`src/rtl/ppfifo_pkg.sv`:
```
// Shared types and constants for the Ping Pong FIFO write arbiter.
package ppfifo_pkg;

  localparam int unsigned PPFIFO_SIZE_WIDTH = 24;

  typedef enum logic [2:0] {
    StIdle,
    StAcquire,
    StOffer,
    StBusy,
    StRelease
  } state_e;

  // Downstream buffer channel selects
  localparam logic CH0 = 1'b0;
  localparam logic CH1 = 1'b1;

  // Two-way one-hot encode of a single select bit
  function automatic logic [1:0] onehot2(input logic sel);
    return sel ? 2'b10 : 2'b01;
  endfunction

endpackage

```
`src/rtl/ppfifo_rr_select.sv`:
```
// Two-way round-robin picker: prefers the writer at ptr, else the other one.
module ppfifo_rr_select (
  input  logic [1:0] req,
  input  logic       ptr,
  output logic       sel,
  output logic       valid
);

  // Pick the pointed-to requester first, fall back to the other
  always_comb begin
    valid = |req;
    sel   = ptr;
    if (!req[ptr]) begin
      sel = ~ptr;
    end
  end

endmodule

```
`src/rtl/ppfifo_wr_arbiter.sv`:
```
// Shares one PPFIFO write port between two writers, round-robin per buffer.
module ppfifo_wr_arbiter
  import ppfifo_pkg::*;
#(
  parameter int unsigned DATA_WIDTH = 8,
  parameter int unsigned SIZE_WIDTH = PPFIFO_SIZE_WIDTH
) (
  input  logic                  clk,
  input  logic                  rst,
  input  logic                  i_enable,
  input  logic [1:0]            i_req,
  output logic [1:0]            o_grant,
  input  logic [1:0]            i_fifo_wr_rdy,
  output logic [1:0]            o_fifo_wr_act,
  input  logic [SIZE_WIDTH-1:0] i_fifo_wr_size,
  output logic                  o_fifo_wr_stb,
  output logic [DATA_WIDTH-1:0] o_fifo_wr_data,
  output logic [1:0]            o_r0_wr_rdy,
  input  logic [1:0]            i_r0_wr_act,
  output logic [SIZE_WIDTH-1:0] o_r0_wr_size,
  input  logic                  i_r0_wr_stb,
  input  logic [DATA_WIDTH-1:0] i_r0_wr_data,
  output logic [1:0]            o_r1_wr_rdy,
  input  logic [1:0]            i_r1_wr_act,
  output logic [SIZE_WIDTH-1:0] o_r1_wr_size,
  input  logic                  i_r1_wr_stb,
  input  logic [DATA_WIDTH-1:0] i_r1_wr_data,
  output logic                  o_overflow
);

  state_e                state_q, state_d;
  logic                  rr_q, rr_d;
  logic                  ch_q, ch_d;
  logic                  owner_q, owner_d;
  logic [1:0]            act_q, act_d;
  logic [1:0]            grant_q, grant_d;
  logic [SIZE_WIDTH-1:0] count_q, count_d;
  logic                  stb_q, stb_d;
  logic [DATA_WIDTH-1:0] data_q, data_d;
  logic                  ovf_q, ovf_d;

  logic                  sel;
  logic                  sel_valid;
  logic [1:0]            offer_act;
  logic [1:0]            owner_act;
  logic                  owner_stb;
  logic [DATA_WIDTH-1:0] owner_data;

  ppfifo_rr_select u_rr_select (
    .req   (i_req),
    .ptr   (rr_q),
    .sel   (sel),
    .valid (sel_valid)
  );

  // Writer-side muxes: the currently offered writer and the current owner
  always_comb begin
    offer_act  = sel ? i_r1_wr_act : i_r0_wr_act;
    owner_act  = owner_q ? i_r1_wr_act : i_r0_wr_act;
    owner_stb  = owner_q ? i_r1_wr_stb : i_r0_wr_stb;
    owner_data = owner_q ? i_r1_wr_data : i_r0_wr_data;
  end

  // Next-state, datapath and virtual-ready generation
  always_comb begin
    state_d     = state_q;
    rr_d        = rr_q;
    ch_d        = ch_q;
    owner_d     = owner_q;
    act_d       = act_q;
    grant_d     = grant_q;
    count_d     = count_q;
    stb_d       = 1'b0;
    data_d      = data_q;
    ovf_d       = ovf_q;
    o_r0_wr_rdy = 2'b00;
    o_r1_wr_rdy = 2'b00;

    case (state_q)
      StIdle: begin
        if (i_enable && (i_req != 2'b00) && (i_fifo_wr_rdy != 2'b00)) begin
          ch_d    = i_fifo_wr_rdy[0] ? CH0 : CH1;
          act_d   = onehot2(ch_d);
          state_d = StAcquire;
        end
      end

      StAcquire: begin
        count_d = '0;
        state_d = StOffer;
      end

      StOffer: begin
        // Buffer stays held even if requests vanish; rdy simply goes quiet.
        // rdy stays up in the accept cycle and falls once BUSY is entered.
        if (sel_valid) begin
          if (sel) begin
            o_r1_wr_rdy = onehot2(ch_q);
          end else begin
            o_r0_wr_rdy = onehot2(ch_q);
          end
          if (offer_act != 2'b00) begin
            grant_d = onehot2(sel);
            owner_d = sel;
            state_d = StBusy;
          end
        end
      end

      StBusy: begin
        if (owner_stb) begin
          if (count_q == i_fifo_wr_size) begin
            ovf_d = 1'b1;
          end else begin
            stb_d   = 1'b1;
            data_d  = owner_data;
            count_d = count_q + SIZE_WIDTH'(1);
          end
        end
        if (owner_act == 2'b00) begin
          state_d = StRelease;
        end
      end

      StRelease: begin
        // Act falls here, after the last registered strobe has gone out
        act_d   = 2'b00;
        grant_d = 2'b00;
        rr_d    = ~owner_q;
        state_d = StIdle;
      end

      default: begin
        state_d = StIdle;
      end
    endcase
  end

  // State register with synchronous reset
  always_ff @(posedge clk) begin
    if (rst) begin
      state_q <= StIdle;
      rr_q    <= 1'b0;
      ch_q    <= CH0;
      owner_q <= 1'b0;
      act_q   <= 2'b00;
      grant_q <= 2'b00;
      count_q <= '0;
      stb_q   <= 1'b0;
      data_q  <= '0;
      ovf_q   <= 1'b0;
    end else begin
      state_q <= state_d;
      rr_q    <= rr_d;
      ch_q    <= ch_d;
      owner_q <= owner_d;
      act_q   <= act_d;
      grant_q <= grant_d;
      count_q <= count_d;
      stb_q   <= stb_d;
      data_q  <= data_d;
      ovf_q   <= ovf_d;
    end
  end

  assign o_fifo_wr_act  = act_q;
  assign o_grant        = grant_q;
  assign o_fifo_wr_stb  = stb_q;
  assign o_fifo_wr_data = data_q;
  assign o_overflow     = ovf_q;
  assign o_r0_wr_size   = i_fifo_wr_size;
  assign o_r1_wr_size   = i_fifo_wr_size;

endmodule

```
`config.mk`:
```
export PLATFORM = ihp-sg13g2
export DESIGN_NAME = ppfifo_wr_arbiter
export DESIGN_NICKNAME = d
export VERILOG_FILES = /design/src/rtl/ppfifo_pkg.sv /design/src/rtl/ppfifo_rr_select.sv /design/src/rtl/ppfifo_wr_arbiter.sv
export SDC_FILE = /design/constraint.sdc
export NUM_CORES = 1
export LEC_CHECK = 0
export BUFFER_PORTS_ARGS = -buffer_cell sg13g2_buf_1
export CORE_ASPECT_RATIO = 0.5
export CORE_MARGIN = 24
export CORE_UTILIZATION = 44
export DETAILED_ROUTE_END_ITERATION = 12
export GPL_TIMING_DRIVEN = 1
export PLACE_DENSITY = 0.74
export SYNTH_ARGS = -nofsm -noshare
export SYNTH_HDL_FRONTEND = slang
export SYNTH_SLANG_ARGS = --single-unit
export TNS_END_PERCENT = 20
```
`constraint.sdc`:
```
create_clock -name clk -period 1.4 [get_ports clk]
set_input_delay 0.35 -clock clk [delete_from_list [all_inputs] [get_ports clk]]
set_output_delay 0.35 -clock clk [all_outputs]
set_load 0.02 [all_outputs]
```
==> summary.txt, run 1 <==
Clock network
  • Clock tree buffer depth: 2
  • Root buf cell: buf_8
  • Clock-pin transition on the worst setup and hold timing paths: 0.03 ns
  • Clk sinks: 44
  • CTS buffer count: 9
  • Worst skew pair latency: 0.18 ns
  • CTS H-tree depth: 3
  • CTS tree: built

Final layout
  • Finished Core Util: 0.6490
  • Area of the multi-input gates: 2740 um^2
  • Final nets: ~620
  • Sequential cell area: 2159 um^2
  • Diode count: 0
  • Syn-to-layout area delta: 35.75%
  • Share of cells above drive strength 1: 0.1016
  • Fill cells: between 600 and 700

Power and ir drop
  • Power per cell area: 393.9 nW/um^2
  • Total power: 2.855 mW
  • Peak VDD IR: 4.207 mV
  • Static Leak: 275.3 nW

Yosys
  • Top post-synthesis cells by area: dfrbpq_1, buf_1, nor2_1
  • Gate count after technology mapping: 373
  • Count leader, synth: buf_1
  • Post-Synthesis Cell Area: between 5000 and 6000 um^2
  • Yosys top cell by area: dfrbpq_1
  • Post-synthesis register bit count: 44
  • Synthesized area per cell: 14.32 um^2
  • Post-synth top area share: 0.4037
  • Commonest cells post-synth: buf_1, nor2_1, dfrbpq_1, o21ai_1, xor2_1
  • Register area share after synthesis: 0.4037
  • Synth Flop Type: dfrbpq_1
  • Ys Warns: 1
  • Yosys cell types: 29

Critical path
  • Worst path max stage delay: approximately 0.20 ns
  • Crit-path cells: buf_16, xor2_1, nor4_2, buf_2, nand4_1, o21ai_1, buf_8, buf_1, nand3_1, a21oi_1
  • Cell family with most CP delay: buffers and inverters
  • R2r startpoint: count_q[6]$_SDFFE_PP0P_
  • Setup crit end kind: flip-flop
  • Setup CP Type: in2reg
  • Worst setup SP type: primary input
  • Critical R2R Capture: count_q[0]$_SDFFE_PP0P_
  • R2r worst-path depth: 9
  • CP max FO: 8
  • Worst EP required: 1.45 ns
  • Flop2flop setup slack: -0.04 ns
  • Worst path slowest cell: o21ai_1
  • Worst Path Buf+Inv: 4
  • WP data arrival: 1.51 ns

STA
  • Pins Over Slew Limit: 0
  • Tcrit/Tclk final: 1.045
  • Final setup violation count: 14
  • Final hold vios: 0
  • F_max: approximately 700 MHz
  • Period minus WS final: 1.463 ns
  • Tightest Pin Transition: 0.2441 ns
  • Fin Clk Skew: 0.003268 ns
  • Setup total negative slack: -0.3292 ns
  • Max-fanout violation count: 0
  • Final WS setup: -0.06325 ns
  • Rel. slew slack: 0.9027
  • RSZ-0062 raised after global routing: yes

Global route
  • Antenna violations before repair: 0
  • Largest net degree at the start of global routing: 9
  • GRT Total Usage: 0.06816
  • GRT overflow: 0
  • Vias in the first global route: 3074
  • First-pass GRT wire length: around 20000 um

Place
  • Dpl hpwl: approximately 11000 um
  • Final Wtd Congestion: 0.5881
  • Port Buf Inserts: 118

Floorplanning
  • Total core area: 11170 um^2
  • Die Wd: 203.8 um
  • Die Y: ~130 um
  • Tapcells: 0
  • Die footprint: 25660 um^2
  • Site Rows: 19
  • Total I/O pin count: 119
  • Starting Density: 0.4781

Detailed routing
  • First DRT Iteration DRCs: 183
  • DRT Metal2 WL: around 7300 um
  • Antenna-violating nets left: 0
  • Routed via count: 2885
  • Vias per cell: 5.053
  • Metal4 wire length: 201 um
  • Pre-antenna DRT Iters: 4
  • Drt drc: 0
  • WL/cell: 22.85 um
  • Metal3 routed WL: 5570 um
  • Routed wire length: 13050 um

Status
  • Failing checks: negative setup slack
  • Status: finished, violations left

Min path
  • Hold Path Class: reg2reg
  • Hold_sp: o_overflow$_SDFFE_PP0P_
  • Worst Hold Path EP: o_overflow$_SDFFE_PP0P_
  • Cells on Worst Hold Path: 2

Job
  • Maxcap violations: 0
==> how the worst max path moves through the flow <==
stage / startpoint / endpoint / slack [ns] / cells after the start
finish: i_fifo_wr_size[6] / count_q[0]$_SDFFE_PP0P_ / -0.06 / 10
global route: count_q[6]$_SDFFE_PP0P_ / count_q[0]$_SDFFE_PP0P_ / -0.14 / 9
CTS: count_q[6]$_SDFFE_PP0P_ / count_q[18]$_SDFFE_PP0P_ / -0.02 / 9
detailed placement: i_fifo_wr_size[16] / o_fifo_wr_data[2]$_SDFFE_PP0P_ / -0.30 / 10
global placement: i_fifo_wr_size[16] / count_q[12]$_SDFFE_PP0P_ / -0.21 / 11
floorplan: i_fifo_wr_size[18] / count_q[0]$_SDFFE_PP0P_ / 0.006 / 8
==> sequential cells by signal (all words and copies together), names as in the netlist <==
register,flops
o_fifo_wr_stb,1
o_grant,2
state_q,3
o_fifo_wr_data,8
o_fifo_wr_act,2
count_q,24
rr_q,1
owner_q,1
ch_q,1
o_overflow,1
==> through the flow <==
stage	setup slack (ns)	cells	hold WS (ns)	area, um^2
2_1_floorplan	0.005787	416	0.2948	5652
3_3_place_gp	-0.2084	553	0.2831	6673
3_5_place_dp	-0.3025	553	0.2850	6673
4_1_cts	-0.02187	570	0.2921	7094
5_1_grt	-0.1392	571	0.3115	7249
6_report	-0.06325	571	0.2906	7249
==> repair_timing <==
action,4_1_cts,5_1_grt
setup buffers,5,1
setup endpoints to repair,32,35
cloned,0,0
hold buffers,0,0
pin swaps,7,4
gates resized for setup,22,24
==> logic make-up (layout without fill, tap and decap cells) <==
family / after synthesis / after routing / share of synthesized area
buffers and inverters: 72 / 227 / 0.1033
other: 1 / 44 / 0.001359
AOI/OAI and AO/OA: 44 / 44 / 0.07645
xor gates and xnor gates: 25 / 25 / 0.06796
muxes: 16 / 16 / 0.05437
and+or+nand+nor: 171 / 171 / 0.2929
DFF: 44 / 44 / 0.4037
==> cell usage in the layout, fill, tap and decap left out <==
master / synthesis / final
buf_1: 57 / 179
nor2_1: 48 / 45
tiehi: 1 / 44
dfrbpq_1: 44 / 42
o21ai_1: 24 / 24
xor2_1: 24 / 24
nand2_1: 21 / 20
buf_8: 2 / 20
a21oi_1: 17 / 17
mux2_1: 16 / 16
nand3_1: 15 / 15
inv_1: 9 / 13
nand4_1: 12 / 12
buf_2: 3 / 11
nor3_1: 15 / 10
or2_1: 8 / 8
or3_1: 7 / 7
nor4_1: 10 / 7
nor2b_2: 0 / 7
or4_1: 7 / 7
and2_1: 6 / 6
nor3_2: 1 / 6
nand2b_1: 6 / 5
nor2_2: 0 / 3
and3_1: 3 / 3
nor4_2: 0 / 3
and4_1: 3 / 3
buf_4: 1 / 3
nor2b_1: 9 / 2
a21o_1: 2 / 2
dfrbpq_2: 0 / 2
nand2b_2: 0 / 1
nand2_2: 0 / 1
a22oi_1: 1 / 1
xnor2_1: 1 / 1
buf_16: 0 / 1
==> cell type report <==
type                       count  share of cell area
multi-input combinational    256              0.3780
sequential                    44              0.2979
timing repair buffer         205              0.2411
tie                           44             0.04406
clock buffer                   9             0.02929
inverter                       9            0.006758
clock inverter                 4            0.003004
==> metal layers <==
layer	part of all wire	track usage	vias to the layer above
Metal1	-	-	1617
Metal2	0.56	0.1732	1215
Metal3	0.43	0.1074	53
Metal4	0.015	0	0
Metal5	0	0	-
==> report_power, final <==
group | internal [mW] | total, mW | switching [mW]
sequential | 1.72 | 1.73 | 0.00960
clock | 0.481 | 0.820 | 0.340
combinational | 0.118 | 0.301 | 0.184
==> worst min-delay path: stages, from the launching register on <==
cell	delay, ns
dfrbpq_1	0.18
a21oi_1	0.05
nor2_1	0.03
(Power assumes the default switching activity.)
==> run 2, diff against run 1 <==
PLACE_DENSITY = 0.71   (was 0.74)
clock period = 1.82 ns   (was 1.4 ns; I/O delays follow)
==> run 2 against run 1 <==
The flow now finishes without violations. Count of clock-buffer cells in the layout did not move. Final cell count fell by 9.5%. Core utilization fell by 6.6 points. Sequential share of layout area rose by 3.3 points. Clock power fell by 24%. Hold slack got worse by 0.0078 ns. Register-to-register slack improved by 0.32 ns. Wire length fell by 8.7%. Combinational power fell by 31%. Design area fell by 10%. Critical endpoint is now o_fifo_wr_data[0]$_SDFFE_PP0P_. Largest cell class unchanged. Largest power group unchanged.
==> summary.txt, run 2 (synthesis results as in run 1) <==
STA
  • Final setup violation count: 0 (-14)
  • WHS: 0.2828 ns (-0.007769 ns)
  • F_max: 610.2 MHz
  • Fin Clk Skew: 0.001842 ns (-0.001426 ns)
  • Final hold vios: 0 (unchanged)
  • Tcrit/Tclk final: 0.9004
  • Pins Over Slew Limit: 0 (unchanged)
  • Rel. slew slack: 0.8770 (-0.02567)
  • Max-fanout violation count: 0 (unchanged)
  • RSZ-0062 raised after global routing: no
  • Period minus WS final: 1.639 ns
  • Tightest Pin Transition: 0.3084 ns (+0.06436 ns)

Floorplanning
  • Total I/O pin count: 119 (unchanged)
  • Die footprint: 25660 um^2 (unchanged)
  • Tapcells: 0 (unchanged)
  • Starting Density: 0.4781 (unchanged)
  • Site Rows: 19 (unchanged)
  • Die Y: 125.9 um (unchanged)
  • Total core area: 11170 um^2 (unchanged)
  • Die Wd: 203.8 um (unchanged)

Place
  • Port Buf Inserts: 118 (unchanged)
  • Dpl hpwl: 10130 um (-6.1%)
  • Placed Cells: 504 (-8.9%)
  • Final Wtd Congestion: 0.5863 (-0.31%)

Final layout
  • Area of the multi-input gates: 2625 um^2 (-4.2%)
  • Largest register FFs: 24 (unchanged)
  • Share of cells above drive strength 1: 0.04255 (-0.05902)
  • Finished Core Util: 0.5830 (-0.06595)
  • Most frequent cells in the layout: buf_1, nor2_1, dfrbpq_1, tiehi
  • Leading cell type in the layout, fill and taps excluded: buf_1
  • Sequential cell area: 2156 um^2 (-0.17%)
  • Diode count: 0 (unchanged)
  • Syn-to-layout area delta: 21.95%
  • Final Non-Filler Cells: 517 (-9.5%)
  • Fill cells: 641 (+3.6%)
  • Final nets: 568 (-8.7%)
  • Top reg by flops: count_q

Clock network
  • CTS tree: built
  • CTS Hold Buffers Added: 0 (unchanged)
  • Clk sinks: 44 (unchanged)
  • CTS buffer count: 9 (unchanged)
  • Root buf cell: buf_8
  • CTS H-tree depth: 3 (unchanged)
  • Clock-pin transition on the worst setup and hold timing paths: 0.03 ns (about the same)
  • Post-CTS setup repair buffer count: 0 (-5)
  • Worst skew pair latency: 0.17 ns (about the same)
  • Clock tree buffer depth: 2 (unchanged)
  • CTS resizes: 0 (-100%)

Global route
  • Largest net degree at the start of global routing: 9 (unchanged)
  • Antenna violations before repair: 0 (unchanged)
  • Vias in the first global route: 2971 (-3.4%)
  • GRT overflow: 0 (unchanged)
  • GRT Total Usage: 0.06305 (-0.005109)
  • First-pass GRT wire length: 18850 um (-5.8%)

Detailed routing
  • WL/cell: 23.05 um (+0.86%)
  • Routed via count: 2689 (-6.8%)
  • Antenna-violating nets left: 0 (unchanged)
  • Metal3 routed WL: 5647 um (+1.4%)
  • Vias per cell: 5.201 (+2.9%)
  • Drt drc: 0 (unchanged)
  • Routed wire length: 11920 um (-8.7%)
  • Metal4 wire length: 113 um (-44%)
  • Pre-antenna DRT Iters: 4 (unchanged)
  • First DRT Iteration DRCs: 131 (-28%)
  • DRT Metal2 WL: 6125 um (-16%)

Critical path
  • CP max FO: 8 (unchanged)
  • WP data arrival: 1.69 ns (+0.18 ns)
  • Setup crit end kind: flip-flop
  • Worst setup SP type: primary input
  • Worst EP required: 1.87 ns (+0.42 ns)
  • Flop2flop setup slack: 0.28 ns (+0.32 ns)
  • Setup CP Type: in2reg

Job
  • Maxcap violations: 0 (unchanged)

Power and ir drop
  • Peak VDD IR: 4.775 mV (+13%)
  • Power per cell area: 332.2 nW/um^2 (-16%)
  • Static Leak: 315.4 nW (+15%)
  • Total power: 2.163 mW (-24%)

Min path
  • Hold Path Class: reg2reg

Status
  • Status: finished clean
[run 2: changes by cell type in the layout (fill, tap and decap cells not counted), sizes merged]
cell / change
buf: -54
[run 2: cell type report]
type	instances	share of cell area
clock buffers	9	0.03260
clock inverters	4	0.003344
inverters	9	0.007523
multi-input cells	256	0.4032
flip-flops and latches	44	0.3310
tie cells	44	0.04904
repair buffers	151	0.1733
[run 2: power breakdown]
part,total (mW),switching [mW],internal [mW]
Clock,0.623,0.253,0.370
Sequential,1.33,0.00689,1.33
Combinational,0.207,0.133,0.0741
Total,2.16,0.393,1.77
[run 2: per-layer routing]
metal,vias to the layer above,part of all wire,global-route usage
Metal1,1510,-,-
Metal2,1156,0.51,0.1471
Metal3,21,0.47,0.1094
Metal4,2,0.0095,0
Metal5,-,0.0023,0
[run 2: through the flow]
step | setup WS [ns] | setup TNS (ns) | area, um^2
after detailed placement | -0.04797 | -0.3362 | 6278
after CTS | 0.1396 | 0 | 6512
final | 0.1813 | 0 | 6512
after floorplan | 0.3133 | 0 | 5652
after global routing | 0.02712 | 0 | 6512
after global placement | -0.04402 | -0.3919 | 6278
[run 2: final timing paths]
path	start	to	depth (start not counted)
max reg2reg	count_q[13]$_SDFFE_PP0P_	o_fifo_wr_data[0]$_SDFFE_PP0P_	9
max	i_fifo_wr_size[16]	o_fifo_wr_data[0]$_SDFFE_PP0P_	10
min	o_overflow$_SDFFE_PP0P_	o_overflow$_SDFFE_PP0P_	2
min reg2reg	o_overflow$_SDFFE_PP0P_	o_overflow$_SDFFE_PP0P_	2
[run 2: worst max-delay path, cell delays in order]
cell and delay [ns]:
buf_1 0.07, xor2_1 0.10, nor4_1 0.27, nand4_1 0.15, buf_2 0.12, o21ai_1 0.10
buf_4 0.14, buf_2 0.11, nor2b_1 0.11, nor3_1 0.04
==> run 3, diff against run 2 <==
ABC_AREA = 1   (was not set)
PLACE_DENSITY = not set   (was 0.71)
PLACE_DENSITY_LB_ADDON = 0.1   (was not set)
==> run 3 against run 2 <==
Non-clock buffer count fell by 15. Via count decreased by 4.3%. Maximum frequency is 2.3% higher. Total power up 16%. Register-to-register slack improved by 0.09 ns. Synthesized area fell by 3.3%. First-iteration DRC count is 7.6% higher. Sequential cell count unchanged. Die area shrank 2.3%.
==> summary.txt, run 3 <==
Status
  • Status: finished clean

Floorplanning
  • Die footprint: 25080 um^2 (-2.3%)
  • Tapcells: 0 (unchanged)
  • Site Rows: 19 (unchanged)
  • Total I/O pin count: 119 (unchanged)
  • Total core area: 11000 um^2 (-1.5%)
  • Starting Density: 0.4697 (-0.008346)
  • Die Y: 124.6 um (-1.0%)
  • Die Wd: 201.2 um (-1.3%)

Clock network
  • CTS H-tree depth: 3 (unchanged)
  • CTS tree: built
  • Worst skew pair latency: 0.17 ns (about the same)
  • Clock-pin transition on the worst setup and hold timing paths: 0.03 ns (about the same)
  • CTS resizes: 0 (unchanged)
  • Post-CTS setup repair buffer count: 0 (unchanged)
  • CTS Hold Buffers Added: 0 (unchanged)
  • Root buf cell: buf_8
  • Clk sinks: 44 (unchanged)
  • Clock tree buffer depth: 2 (unchanged)
  • CTS buffer count: 9 (unchanged)

STA
  • Fin Clk Skew: 0.003714 ns (+0.001872 ns)
  • Final hold vios: 0 (unchanged)
  • Final setup violation count: 0 (unchanged)
  • RSZ-0062 raised after global routing: no
  • Tcrit/Tclk final: 0.8805 (-0.01992)
  • Rel. slew slack: 0.8628 (-0.01419)
  • F_max: 624.0 MHz (+2.3%)
  • Max-fanout violation count: 0 (unchanged)
  • Period minus WS final: 1.602 ns (-0.03626 ns)
  • Pins Over Slew Limit: 0 (unchanged)
  • Setup total negative slack: 0 ns (unchanged)
  • Final WS setup: 0.2175 ns (+0.03626 ns)
  • Tightest Pin Transition: 0.3440 ns (+0.03558 ns)

Yosys
  • Synthesized area per cell: 13.18 um^2 (-8.0%)
  • Commonest cells post-synth: buf_1, nand2_1, a21oi_1, dfrbpq_1, inv_1
  • Ys Warns: 1 (unchanged)
  • Post-Synthesis Cell Area: 5166 um^2 (-3.3%)
  • Post-synthesis register bit count: 44 (unchanged)
  • Post-synth top area share: 0.4173 (+0.01361)
  • Register area share after synthesis: 0.4173 (+0.01361)
  • Yosys cell types: 28 (-3.4%)
  • Top post-synthesis cells by area: dfrbpq_1, a21oi_1, buf_1
  • Count leader, synth: buf_1
  • Gate count after technology mapping: 392 (+5.1%)
  • Synth Flop Type: dfrbpq_1
  • Yosys top cell by area: dfrbpq_1

Final layout
  • Share of cells above drive strength 1: 0.06831 (+0.02576)
  • Leading cell type in the layout, fill and taps excluded: buf_1
  • Syn-to-layout area delta: 21.85% (about the same)
  • Final nets: 578 (+1.8%)
  • Diode count: 0 (unchanged)
  • Top reg by flops: count_q
  • Largest register FFs: 24 (unchanged)
  • Most frequent cells in the layout: buf_1, nand2_1, a21oi_1, dfrbpq_1, tiehi
  • Final std cell area, no fill: 6294 um^2 (-3.3%)

Place
  • Dpl hpwl: 9815 um (-3.1%)
  • Pre-CTS WS: 0.08617 ns (+0.1341 ns)
  • Placed cell areas: 6060 um^2 (-3.5%)
  • Final Wtd Congestion: 0.5921 (+0.99%)
  • Port Buf Inserts: 118 (unchanged)

Power and ir drop
  • Power per cell area: 399.6 nW/um^2 (+20%)
  • Total power: 2.515 mW (+16%)
  • Peak VDD IR: 9.230 mV (+93%)
  • Static Leak: 311.5 nW (-1.2%)

Global route
  • First-pass GRT wire length: 17140 um (-9.1%)
  • GRT overflow: 0 (unchanged)
  • GRT Total Usage: 0.06105 (-0.002002)
  • Antenna violations before repair: 0 (unchanged)
  • Largest net degree at the start of global routing: 9 (unchanged)
  • Vias in the first global route: 2771 (-6.7%)

Detailed routing
  • DRT Metal2 WL: 5235 um (-15%)
  • Vias per cell: 4.882 (-6.1%)
  • Routed wire length: 11400 um (-4.4%)
  • Antenna-violating nets left: 0 (unchanged)
  • Drt drc: 0 (unchanged)
  • Pre-antenna DRT Iters: 4 (unchanged)
  • Metal3 routed WL: 6023 um (+6.7%)
  • Metal4 wire length: 137 um (+21%)
  • WL/cell: 21.62 um (-6.2%)
  • First DRT Iteration DRCs: 141 (+7.6%)
  • Routed via count: 2573 (-4.3%)

Critical path
  • Setup crit end kind: output port
  • Worst setup SP type: flip-flop
  • WP data arrival: 1.15 ns (-0.54 ns)
  • Worst EP required: 1.36 ns (-0.51 ns)
  • CP max FO: 5 (-3)
  • Setup CP Type: reg2out

Job
  • Maxcap violations: 0 (unchanged)

Min path
  • Hold Path Class: reg2reg
run 3: changes by cell type after synthesis, sizes merged, moves of 9 or more:
cell	previous run	this run
xor2	24	7
nand4	12	1
inv	9	37
a21oi	17	47
nor2	48	39
nor2b	9	20
mux2	16	0
xnor2	1	17
nor4	10	1
nor3	16	27
nand2	21	56
run 3: cell families after synthesis:
kind of cell    Yosys count  synth area share
simple gates            163            0.2722
buf+inv                  94            0.1212
other cells               1          0.001405
xor+xnor                 24           0.06744
flops                    44            0.4173
compound gates           66            0.1205
run 3: path summary, 6_finish.rpt:
check / startpoint / slack, ns / endpoint / depth (start not counted)
worst min-delay path: o_overflow$_SDFFE_PP0P_ / 0.30 / o_overflow$_SDFFE_PP0P_ / 2
worst min register to register: o_overflow$_SDFFE_PP0P_ / 0.30 / o_overflow$_SDFFE_PP0P_ / 2
worst max register to register: count_q[13]$_SDFFE_PP0P_ / 0.37 / count_q[19]$_SDFFE_PP0P_ / 11
worst max-delay path: state_q[1]$_SDFFE_PP0P_ / 0.22 / o_r1_wr_rdy[0] / 5
run 3: routing by layer:
metal,share of wire,GRT usage
Metal5,0,0
Metal4,0.012,0.001404
Metal3,0.53,0.1201
Metal2,0.46,0.1224
run 3: layout make-up:
class	instances	area [um^2]
fillers	652	4703
multi-input cells	253	2377
flip-flops and latches	44	2156
repair buffers	136	1007
tie cells	44	319.3
clock buffers	9	212.3
inverters	37	201.4
clock inverters	4	21.77
run 3: per-stage QoR:
step / cells / hold WS (ns) / util
2_1_floorplan: 435 / 0.2907 / -
3_3_place_gp: 514 / 0.2842 / 0.5511
3_5_place_dp: 514 / 0.2890 / 0.5511
4_1_cts: 527 / 0.2976 / 0.5723
5_1_grt: 527 / 0.3287 / 0.5723
6_report: 527 / 0.2966 / 0.5723
run 3: power by group:
| group | internal (mW) | switching [mW] |
|---|---|---|
| registers | 1.38 | 0.0222 |
| clock network | 0.370 | 0.253 |
| logic | 0.158 | 0.327 |
run 3: critical path, stage by stage (launching register included):
cell and delay (ns):
dfrbpq_1 0.20, inv_1 0.06, nor3_1 0.27, nand2_1 0.16, nor3_1 0.12, buf_1 0.17
